**config.mk**
```make
export PLATFORM = asap7
export DESIGN_NAME = fetch_stage
export DESIGN_NICKNAME = d
export VERILOG_FILES = /design/src/rtl/fetch_stage.sv
export SDC_FILE = /design/constraint.sdc
export NUM_CORES = 1
export LEC_CHECK = 0
export BUFFER_PORTS_ARGS = -buffer_cell BUFx3_ASAP7_75t_R
export CAP_MARGIN = 5
export CORE_MARGIN = 2
export CORE_UTILIZATION = 50
export CORNER = TC
export CTS_BUF_LIST = BUFx8_ASAP7_75t_R
export CTS_CLUSTER_DIAMETER = 30
export DETAILED_ROUTE_END_ITERATION = 6
export PLACE_DENSITY = 0.71
export SLEW_MARGIN = 30
export SYNTH_ARGS = -nofsm -noshare
export SYNTH_HDL_FRONTEND = slang
export SYNTH_SLANG_ARGS = --single-unit
```
**constraint.sdc**
```tcl
# times in ps, capacitances in fF
create_clock -name clk -period 400 [get_ports clk]
set_input_delay 60 -clock clk [delete_from_list [all_inputs] [get_ports clk]]
set_output_delay 60 -clock clk [all_outputs]
set_load 0.5 [all_outputs]
```
**src/rtl/fetch_stage.sv**
```systemverilog
// Instruction fetch stage: owns the PC, keeps at most one imem request in flight and buffers
// returned words for decode. Optional FETCH_ALIGN_CHECK_EN adds a sticky misaligned-redirect fault.
module fetch_stage #(
  parameter logic [31:0] RESET_PC = 32'h0000_0000,
  parameter int unsigned DEPTH    = 2
) (
  input  logic        clk,
  input  logic        rst,
  output logic        imem_req,
  output logic [31:0] imem_addr,
  input  logic        imem_rvalid,
  input  logic [31:0] imem_rdata,
  input  logic        redirect_valid,
  input  logic [31:0] redirect_pc,
  output logic        id_valid,
  input  logic        id_ready,
  output logic [31:0] id_instr,
  output logic [31:0] id_pc,
  output logic        fetch_fault
);

  localparam int unsigned PtrW = (DEPTH > 1) ? $clog2(DEPTH) : 1;
  localparam int unsigned CntW = PtrW + 1;
  localparam logic [31:0] Nop  = 32'h0000_0013;

  logic [31:0]     r_fetch_pc;
  logic [31:0]     r_req_pc;
  logic            r_outstanding;
  logic            r_drop;
  logic            r_fault;
  logic [31:0]     r_q_pc    [DEPTH];
  logic [31:0]     r_q_instr [DEPTH];
  logic [CntW-1:0] r_count;
  logic [PtrW-1:0] r_rd_ptr;
  logic [PtrW-1:0] r_wr_ptr;

  logic [31:0]     w_redir_pc;
  logic            w_redir_bad;
  logic            w_accept;
  logic            w_deq;
  logic            w_issue;
  logic [CntW:0]   w_occ;

`ifdef FETCH_ALIGN_CHECK_EN
  assign w_redir_pc  = redirect_pc;
  assign w_redir_bad = (redirect_pc[1:0] != 2'b00);
`else
  assign w_redir_pc  = redirect_pc & 32'hFFFF_FFFC;
  assign w_redir_bad = 1'b0;
`endif

  assign w_accept = imem_rvalid && r_outstanding && !r_drop && !redirect_valid;
  assign w_deq    = id_valid && id_ready;
  // Occupancy as it will be after this cycle, so a slot freed by decode can be refilled at once.
  assign w_occ    = {1'b0, r_count} + (CntW+1)'(w_accept) - (CntW+1)'(w_deq);
  assign w_issue  = !redirect_valid && !r_fault && (!r_outstanding || imem_rvalid) &&
                    (w_occ < (CntW+1)'(DEPTH));

  always_ff @(posedge clk or negedge rst) begin
    if (!rst) begin
      r_fetch_pc    <= RESET_PC;
      r_req_pc      <= RESET_PC;
      r_outstanding <= 1'b0;
      r_drop        <= 1'b0;
      r_fault       <= 1'b0;
      r_count       <= '0;
      r_rd_ptr      <= '0;
      r_wr_ptr      <= '0;
    end else if (redirect_valid) begin
      r_fetch_pc    <= w_redir_pc;
      r_fault       <= w_redir_bad;
      // A request still in flight must be allowed to return and be discarded.
      r_outstanding <= r_outstanding && !imem_rvalid;
      r_drop        <= r_outstanding && !imem_rvalid;
      r_count       <= '0;
      r_rd_ptr      <= '0;
      r_wr_ptr      <= '0;
    end else begin
      if (w_issue) begin
        r_req_pc      <= r_fetch_pc;
        r_fetch_pc    <= r_fetch_pc + 32'd4;
        r_outstanding <= 1'b1;
      end else if (imem_rvalid) begin
        r_outstanding <= 1'b0;
      end
      if (imem_rvalid && r_outstanding) begin
        r_drop <= 1'b0;
      end
      if (w_accept) begin
        r_wr_ptr <= r_wr_ptr + PtrW'(1);
      end
      if (w_deq) begin
        r_rd_ptr <= r_rd_ptr + PtrW'(1);
      end
      r_count <= r_count + CntW'(w_accept) - CntW'(w_deq);
    end
  end

  always_ff @(posedge clk) begin
    if (w_accept) begin
      r_q_pc[r_wr_ptr]    <= r_req_pc;
      r_q_instr[r_wr_ptr] <= imem_rdata;
    end
  end

  assign imem_req    = rst && w_issue;
  assign imem_addr   = r_fetch_pc;
  assign id_valid    = (r_count != '0);
  assign id_instr    = id_valid ? r_q_instr[r_rd_ptr] : Nop;
  assign id_pc       = id_valid ? r_q_pc[r_rd_ptr] : 32'h0000_0000;
  assign fetch_fault = r_fault;

endmodule

```
==> reports/metrics.yaml, run 1 <==
status:
  status: "completed"
timing:
  fmax_mhz: 2730
  slew_headroom_pct: 36.7
  fin_tns_setup_ps: 0
  finClkSkew_ps: 6.28
  post-route-period-util_pct: 91.5
  hold_viol_final: 0
  min_period_ps: 366
  rsz0062_at_grt: "false"
  worstMarginPinSlew_ps: 203
  setup_viol: 0
  slew_violations: 0
setup_path:
  worstSetupEndpointType: "output pin"
  required_ps: 340
  worstPathMaxFanout: 65
  worstSetupPathType: "flip-flop to output pin"
  crit_path_start_kind: "flip-flop"
  worstPathArrival_ps: 306
clock_network:
  cts_tree: "done"
  clk_path_buf_depth: 2
  clock_latency_ps: 67
  cts_sinks: 190
  clk_pin_slew_ps: 23
  ctsResizeCount: 0
  clk_root_buffer_cell: "BUFx8"
  numCtsBuffers: 17
  htreeDepth: 4
routing:
  vias: 8918
  dr_wl_m4_um: 270
  wl_m2_um: 1130
  ant_nets: 0
  wl_m3_um: 1190
  wl_per_cell_um: 2.11
  totalWireLength_um: 2710
  drtIter0Drc: 219
  drc: 0
  viasPerCell: 6.93
  dr.pass1.iters: 4
min_path:
  min_path_type: "input pin to async pin"
grt:
  grt_pass1_vias: 7857
  grt_max_degree: 80
  grt_first_pass_wirelength_um: 4200
  overflow: 0
  grt_use_total_pct: 7.95
synthesis:
  synth_comb_area_leader: "compound AO/OA/AOI/OAI gates"
  synth_cell_types: 28
  netlist_area_um2: 129
  synth-simple-area-share_pct: 20.5
  ys_seq_area_share_pct: 47.4
  synth_seq_cells: 190
  synth.avg_cell_area_um2: 0.134
  synth_warnings: 1
  synth_fa_ha_area_share_pct: 0
  synth-compound-area-share_pct: 23.8
  synth-xor-area-share_pct: 0.621
  postSynthCellCount: 963
flow_run:
  maxCapViolations: 0
finish:
  insertedDiodeCount: 0
  final_util_pct: 60.7
  mostFrequentLayoutCell: "BUFx3"
  area.sequential_um2: 61.2
  final_cell_mix: "BUFx3, NAND2x1, DFFHQNx1, INVx1, AO21x1"
  area_growth_pct: 17.7
  drive_gt1_share_pct: 36.6
  fin_nets: 1226
  final.fill_count: 1395
  multi_input_area_um2: 58.1
power_and_ir_drop:
  pwr-share-comb_pct: 24.9
  power.share.sequential_pct: 53.1
  power-per-cell-area_nw_per_um2: 12100
  report.power.total_mw: 1.84
  swShare_pct: 29.9
  irDropWorstVdd_mv: 4.82
  switchingPower_mw: 0.551
  p_int_mw: 1.29
  power.share.clock_pct: 22.0
  leakage_nw: 128
floorplan:
  die_w_um: 20.1
  row_count: 58
  fp.dieArea_um2: 403
  start_util_pct: 51.6
  die_h_um: 20.1
  core_um2: 250
  io_pins: 168
placed_design:
  io_buffers: 160
  dp_hpwl_um: 1920
  place_congestion: 0.537
==> repair_timing <==
action	4_1_cts	5_1_grt
endpoints found under the hold margin	21	0
hold buffers	1	0
setup buffers	0	0
==> cell type report <==
cell class,count,share of cell area (%)
clock inverter,14,1.70
tie,71,2.04
timing repair buffer,177,10.5
inverter,105,3.02
tap,116,2.23
multi-input combinational,595,38.2
clock buffer,18,2.07
sequential,190,40.2
==> registers in the layout, summed over array words and instances, names as in the netlist <==
signal         count
r_req_pc          30
r_drop             1
r_count            2
r_wr_ptr           1
r_q_instr         64
r_rd_ptr           1
imem_addr         30
r_q_pc            60
r_outstanding      1
==> logic make-up after synthesis <==
family                    count (synthesis)
and+or+nand+nor                         299
other                                     2
DFF                                     190
buffers and inverters                   176
AOI/OAI and AO/OA                       291
xor gates and xnor gates                  5
==> metal layers <==
metal  GRT usage, %  vias up  share of wire [%]
M3             13.8      539                 44
M7                0        -                  0
M5             2.79        2                4.6
M4             3.23      117                9.9
M6                0        0                  0
M2             19.5     4760                 42
M1                -     3500                  -
==> power groups by stage <==
stage               clock network [mW]  registers, mW  logic [mW]
floorplan                            0          0.985       0.376
global placement                     0          0.997       0.454
detailed placement                   0           1.00       0.457
CTS                              0.411          0.979       0.460
global route                     0.427          0.989       0.486
finish                           0.405          0.978       0.458
==> Yosys cell counts <==
| cell | instances | area [um2] |
|---|---|---|
| AND2x2 | 76 | 6.65 |
| AND3x1 | 6 | 0.525 |
| AND5x1 | 2 | 0.233 |
| AO21x1 | 96 | 8.40 |
| AO21x2 | 1 | 0.102 |
| AO221x1 | 7 | 1.02 |
| AO222x2 | 5 | 0.875 |
| AO22x1 | 2 | 0.262 |
| AO32x1 | 14 | 1.63 |
| AOI21x1 | 36 | 4.20 |
| BUFx2 | 70 | 5.10 |
| BUFx6f | 1 | 0.146 |
| DFFASRHQNx1 | 66 | 25.0 |
| DFFHQNx1 | 124 | 36.2 |
| INVx1 | 105 | 4.59 |
| NAND2x1 | 124 | 10.8 |
| NOR2x1 | 53 | 4.64 |
| NOR3x1 | 2 | 0.321 |
| OA211x2 | 59 | 6.88 |
| OA21x2 | 63 | 6.43 |
| OAI21x1 | 7 | 0.816 |
| OAI22x1 | 1 | 0.146 |
| OR2x2 | 10 | 0.875 |
| OR3x1 | 15 | 1.31 |
| OR4x1 | 11 | 1.12 |
| TIEHIx1 | 1 | 0.0437 |
| TIELOx1 | 1 | 0.0437 |
| XNOR2x2 | 5 | 0.802 |
==> path summary, 6_finish.rpt <==
kind	startpoint	end	slack (ps)	cells after the start
min in group clk	imem_rdata[17]	r_q_instr[0][17]	12	2
setup / recovery	r_count[0]	id_pc[26]	34	4
max in group asynchronous	rst	r_req_pc[17]	268	3
hold / removal	rst	imem_addr[12]	8	2
hold reg to reg	r_q_pc[0][28]	r_q_pc[0][28]	53	1
setup reg to reg	imem_addr[2]	imem_addr[31]	40	6
==> critical path, cell delays in order (launching register included) <==
cell         delay (ps)
DFFASRHQNx1          88
NAND2x1              19
BUFx6f               36
OA211x2              60
BUFx3                20
==> through the flow <==
stage | hold WS, ps | std cells | worst slack [ps] | instance area (um2)
floorplan | 38.8 | 1032 | 73.2 | 132
global placement | 53.3 | 1253 | 44.0 | 146
detailed placement | 53.8 | 1253 | 42.7 | 146
CTS | 7.57 | 1286 | 36.1 | 152
global route | 5.87 | 1286 | 21.0 | 152
finish | 7.86 | 1286 | 33.8 | 152
Note: power is estimated with default switching activity, not from simulation.
==> run 2: changes to the inputs <==
--- a/config.mk
+++ b/config.mk
@@ -7,7 +7,7 @@
 export LEC_CHECK = 0
 export BUFFER_PORTS_ARGS = -buffer_cell BUFx3_ASAP7_75t_R
 export CAP_MARGIN = 5
-export CORE_MARGIN = 2
+export CORE_MARGIN = 1
 export CORE_UTILIZATION = 50
 export CORNER = TC
 export CTS_BUF_LIST = BUFx8_ASAP7_75t_R
==> run 2 against run 1 <==
  * Via count about the same
  * Combinational power hardly changed
  * Global-route usage up 1.3 points
  * Total power decreased by 0.57%
  * Routed wire length decreased by 7.3%
  * Clock skew is 0.36 ps lower
  * Fmax decreased by 2.6%
==> reports/metrics.yaml, run 2 (same netlist as run 1, synthesis figures left out) <==
status:
  status: "completed"
routing:
  ant_nets: 0
  drc: 0
  vias: 8916
  drtIter0Drc: 247
  wl_per_cell_um: 1.95
  viasPerCell: 6.91
  totalWireLength_um: 2520
  dr.pass1.iters: 4
setup_path:
  worstPathMaxFanout: 39
  reg2reg_depth: 6
  crit_path_start_kind: "flip-flop"
  r2r_setup_slack_ps: 35
  r2r-start: "imem_addr[2]"
  worstPathArrival_ps: 316
  worstSetupPathType: "flip-flop to output pin"
  max_stage_delay_ps: 73
  crit_slowest_cell: "DFFASRHQNx1"
  rr_endpoint: "imem_addr[31]"
  cp_common_cell: "BUFx3"
  cp-startpoint: "r_count[0]"
  required_ps: 340
  worstSetupEndpointType: "output pin"
  cp_cell_sequence: "BUFx3 -> NAND2x1 -> BUFx3 -> OA211x2 -> BUFx3"
power_and_ir_drop:
  pwr-share-comb_pct: 25.0
  power.share.clock_pct: 21.6
  power-per-cell-area_nw_per_um2: 12000
  leakage_nw: 128
  swShare_pct: 29.9
  switchingPower_mw: 0.548
  p_int_mw: 1.28
  irDropWorstVdd_mv: 5.22
  power.share.sequential_pct: 53.4
timing:
  min_period_ps: 376
  slew_headroom_pct: 48.8
  hold_viol_final: 0
  rsz0062_at_grt: "false"
  setup_viol: 0
  post-route-period-util_pct: 94.0
  finClkSkew_ps: 5.91
  worstMarginPinSlew_ps: 164
  worst_hold_slack_ps: 12.0
  slew_violations: 0
  fin_tns_setup_ps: 0
  fmax_mhz: 2660
grt:
  grt_use_total_pct: 9.29
  grt_first_pass_wirelength_um: 3960
  grt_max_degree: 95
  overflow: 0
  grt_pass1_vias: 8032
clock_network:
  clk_path_buf_depth: 2
  numCtsBuffers: 17
  cts_tree: "done"
  clk_root_buffer_cell: "BUFx8"
  clock_latency_ps: 66
  htreeDepth: 4
  cts_sinks: 190
  clk_pin_slew_ps: 21
  ctsResizeCount: 0
floorplan:
  row_count: 59
  start_util_pct: 50.6
  core_um2: 255
  die_w_um: 18.1
  die_h_um: 18.1
  fp.dieArea_um2: 327
  io_pins: 168
placed_design:
  place_congestion: 0.524
  dp.cells: 1258
  dp_hpwl_um: 1770
  io_buffers: 160
finish:
  mostFrequentLayoutCell: "BUFx3"
  area_growth_pct: 17.6
  insertedDiodeCount: 0
  largestRegisters: "r_q_instr (64), r_q_pc (60)"
  final_cell_mix: "BUFx3, NAND2x1, DFFHQNx1, INVx1, AO21x1"
  largest_reg_flops: 64
  final.fill_count: 1446
  final_cells: 1291
  fin_nets: 1229
  drive_gt1_share_pct: 36.7
  largest-register: "r_q_instr"
flow_run:
  maxCapViolations: 0
min_path:
  min_path_type: "input pin to async pin"
run 2: changes by cell type in the layout (fill, tap and decap cells not counted), sizes merged:
cell     delta
BUF         +2
CKINVDC     -1
INV         +2
run 2: metrics by stage:
step	total power [mW]	area (um2)	utilization, %	setup WS (ps)
global route	1.89	152	59.5	10.2
floorplan	1.36	132	-	73.2
CTS	1.84	152	59.5	24.0
finish	1.83	152	59.5	24.0
global placement	1.45	147	57.4	42.2
detailed placement	1.46	147	57.4	41.4
run 2: cell type report:
type / instances / area, um2 / area share (%)
Sequential cell: 190 / 61.2 / 40.3
Multi-Input combinational cell: 595 / 58.1 / 38.2
Timing Repair Buffer: 180 / 16.2 / 10.7
Inverter: 105 / 4.59 / 3.02
Tap cell: 118 / 3.44 / 2.26
Tie cell: 71 / 3.11 / 2.04
Clock buffer: 17 / 2.97 / 1.96
Clock inverter: 15 / 2.39 / 1.57
run 2: timing repair:
action,in CTS,in global routing
hold buffers,1,0
setup buffers,0,0
endpoints found under the setup margin,0,0
endpoints found under the hold margin,4,0
run 2: how the worst max path moves through the flow:
stage	endpoint	depth (start not counted)
after floorplan	imem_addr[31]	7
after global placement	imem_addr[31]	6
after detailed placement	imem_addr[31]	6
after CTS	id_pc[8]	5
after global routing	id_instr[26]	5
final	id_instr[26]	5
run 2: power groups by stage:
stage / Clock (mW) / Sequential [mW] / Combinational, mW
6_report: 0.395 / 0.978 / 0.457
5_1_grt: 0.417 / 0.988 / 0.485
4_1_cts: 0.401 / 0.979 / 0.459
3_5_place_dp: 0 / 1.00 / 0.456
3_3_place_gp: 0 / 0.998 / 0.452
2_1_floorplan: 0 / 0.985 / 0.376
run 2: worst max-delay path: cells and delay by family, from the launching register on:
kind | cells | cell delay [ps]
AOI/OAI and AO/OA | 1 | 61
buffers and inverters | 3 | 92
DFF | 1 | 73
and+or+nand+nor | 1 | 12
run 2: per-layer routing:
layer | vias to the layer above | wire (um) | global-route usage (%) | share of wire [%]
M7 | - | 0 | 0 | 0
M6 | 0 | 0 | 0 | 0
M5 | 0 | 83 | 2.45 | 3.3
M4 | 108 | 228 | 2.82 | 9.1
M3 | 477 | 1130 | 16.7 | 45
M2 | 4825 | 1070 | 24.1 | 43
M1 | 3506 | - | - | -
==> run 3: changes to the inputs <==
--- a/config.mk
+++ b/config.mk
@@ -10,10 +10,10 @@
 export CORE_MARGIN = 1
 export CORE_UTILIZATION = 50
 export CORNER = TC
-export CTS_BUF_LIST = BUFx8_ASAP7_75t_R
+export CTS_BUF_LIST = BUFx4_ASAP7_75t_R BUFx8_ASAP7_75t_R
 export CTS_CLUSTER_DIAMETER = 30
 export DETAILED_ROUTE_END_ITERATION = 6
-export PLACE_DENSITY = 0.71
+export PLACE_DENSITY = 0.78
 export SLEW_MARGIN = 30
 export SYNTH_ARGS = -nofsm -noshare
 export SYNTH_HDL_FRONTEND = slang
==> run 3 against run 2 <==
  * Via count increased by 2.4%
  * Cell area increased by 2.0%
  * Critical path depth unchanged
  * Core utilization increased by 1.2 points
  * Final cell count increased by 2.7%
  * Flip-flop and latch count unchanged
  * Non-clock buffer count increased by 35
  * Routed wire length increased by 0.91%
  * Fmax decreased by 0.12%
  * Clock skew increased by 0.62 ps
  * Sequential share of layout area decreased by 0.78 points
  * Critical endpoint is now imem_req
==> reports/metrics.yaml, run 3 (same netlist as run 1, synthesis figures left out) <==
min_path:
  hp-start: "redirect_pc[8]"
  worstHoldEndpoint: "imem_addr[8]"
  whs_path_depth: 2
  min_path_type: "input pin to flip-flop"
timing:
  worstMarginPinSlew_ps: 146
  worst_hold_slack_ps: 4.78
  slew_headroom_pct: 54.4
  hold_viol_final: 0
  setup_viol: 0
  rsz0062_at_grt: "false"
  fin_tns_setup_ps: 0
  finClkSkew_ps: 6.53
  min_period_ps: 376
  fmax_mhz: 2660
  post-route-period-util_pct: 94.1
  slew_violations: 0
grt:
  grt_max_degree: 96
  grt_pass1_vias: 8441
  grt_use_total_pct: 9.54
  grt_first_pass_wirelength_um: 4090
  overflow: 0
clock_network:
  numCtsBuffers: 17
  clk_path_buf_depth: 2
  cts_tree: "done"
  clock_latency_ps: 82
  clk_pin_slew_ps: 22
  clk_root_buffer_cell: "BUFx4"
  htreeDepth: 4
  cts_sinks: 190
finish:
  drive_gt1_share_pct: 38.7
  largestRegisters: "r_q_instr (64), r_q_pc (60)"
  area_growth_pct: 20.0
  mostFrequentLayoutCell: "BUFx3"
  final_cell_mix: "BUFx3, NAND2x1, DFFHQNx1, INVx1, AO21x1"
  largest_reg_flops: 64
  largest-register: "r_q_instr"
  fin_nets: 1264
  final.fill_count: 1350
  insertedDiodeCount: 0
flow_run:
  maxCapViolations: 0
setup_path:
  rr_endpoint: "imem_addr[31]"
  crit_path_start_kind: "flip-flop"
  worstSetupEndpointType: "output pin"
  worstPathMaxFanout: 12
  worstSetupPathType: "flip-flop to output pin"
  r2r-start: "imem_addr[2]"
  required_ps: 340
  r2r_setup_slack_ps: 38
  worstPathArrival_ps: 316
  reg2reg_depth: 6
floorplan:
  fp.dieArea_um2: 327
  core_um2: 255
  die_w_um: 18.1
  row_count: 59
  start_util_pct: 50.6
  die_h_um: 18.1
  io_pins: 168
power_and_ir_drop:
  irDropWorstVdd_mv: 5.07
  leakage_nw: 131
  power-per-cell-area_nw_per_um2: 11800
  report.power.total_mw: 1.83
routing:
  wl_m2_um: 1000
  dr_wl_m4_um: 275
  totalWireLength_um: 2540
  wl_per_cell_um: 1.92
  viasPerCell: 6.89
  ant_nets: 0
  drtIter0Drc: 172
  wl_m3_um: 1170
  drc: 0
  vias: 9133
  dr.pass1.iters: 3
placed_design:
  place_congestion: 0.545
  io_buffers: 160
  dp_hpwl_um: 1730
status:
  status: "completed"
## run 3: worst max path at each step
stage,to,from,slack (ps),cells after the start
after floorplan,imem_addr[31],imem_addr[2],73,7
after global routing,id_instr[0],r_rd_ptr,1,5
after global placement,imem_addr[31],imem_addr[2],46,6
final,imem_req,r_outstanding,24,5
after detailed placement,imem_addr[31],imem_addr[2],41,6
after CTS,imem_req,r_count[0],2,5
## run 3: stage by stage
stage | std cells | cell area [um2] | util [%] | setup slack, ps
floorplan | 1032 | 132 | - | 73.2
CTS | 1320 | 154 | 60.3 | 2.22
global route | 1326 | 155 | 60.7 | 1.25
global placement | 1253 | 146 | 57.2 | 46.4
finish | 1326 | 155 | 60.7 | 23.6
detailed placement | 1253 | 146 | 57.2 | 41.3
## run 3: repair_timing
action,CTS,global route
resized for setup,0,2
hold endpoints to repair,59,4
setup buffers,0,1
endpoints found under the setup margin,0,4
hold buffers,35,4
## run 3: critical path, cell delays in order (launching register included)
cell	delay, ps
DFFASRHQNx1	73
INVx1	25
AND5x1	53
NOR3x2	34
AND2x2	31
BUFx3	17
## run 3: cell type report
class	count	area, um2	share of cell area, %
well taps	118	3.44	2.22
flip-flops and latches	190	61.2	39.5
repair buffers	215	19.1	12.4
tie cells	71	3.11	2.00
clock inverters	15	2.41	1.55
clock buffers	17	2.90	1.87
inverters	105	4.59	2.96
multi-input cells	595	58.2	37.6
## run 3: per-layer routing
layer	up-vias	part of all wire (%)	global-route usage, %
M6	0	0	0
M2	4904	39	23.8
M5	0	3.7	2.63
M4	105	11	2.69
M3	549	46	17.9
M7	-	0	0
M1	3575	-	-
## run 3: report_power, final
part / total [mW] / internal, mW / switching, mW
combinational: 0.467 / 0.263 / 0.204
sequential: 0.976 / 0.856 / 0.120
clock: 0.388 / 0.163 / 0.225
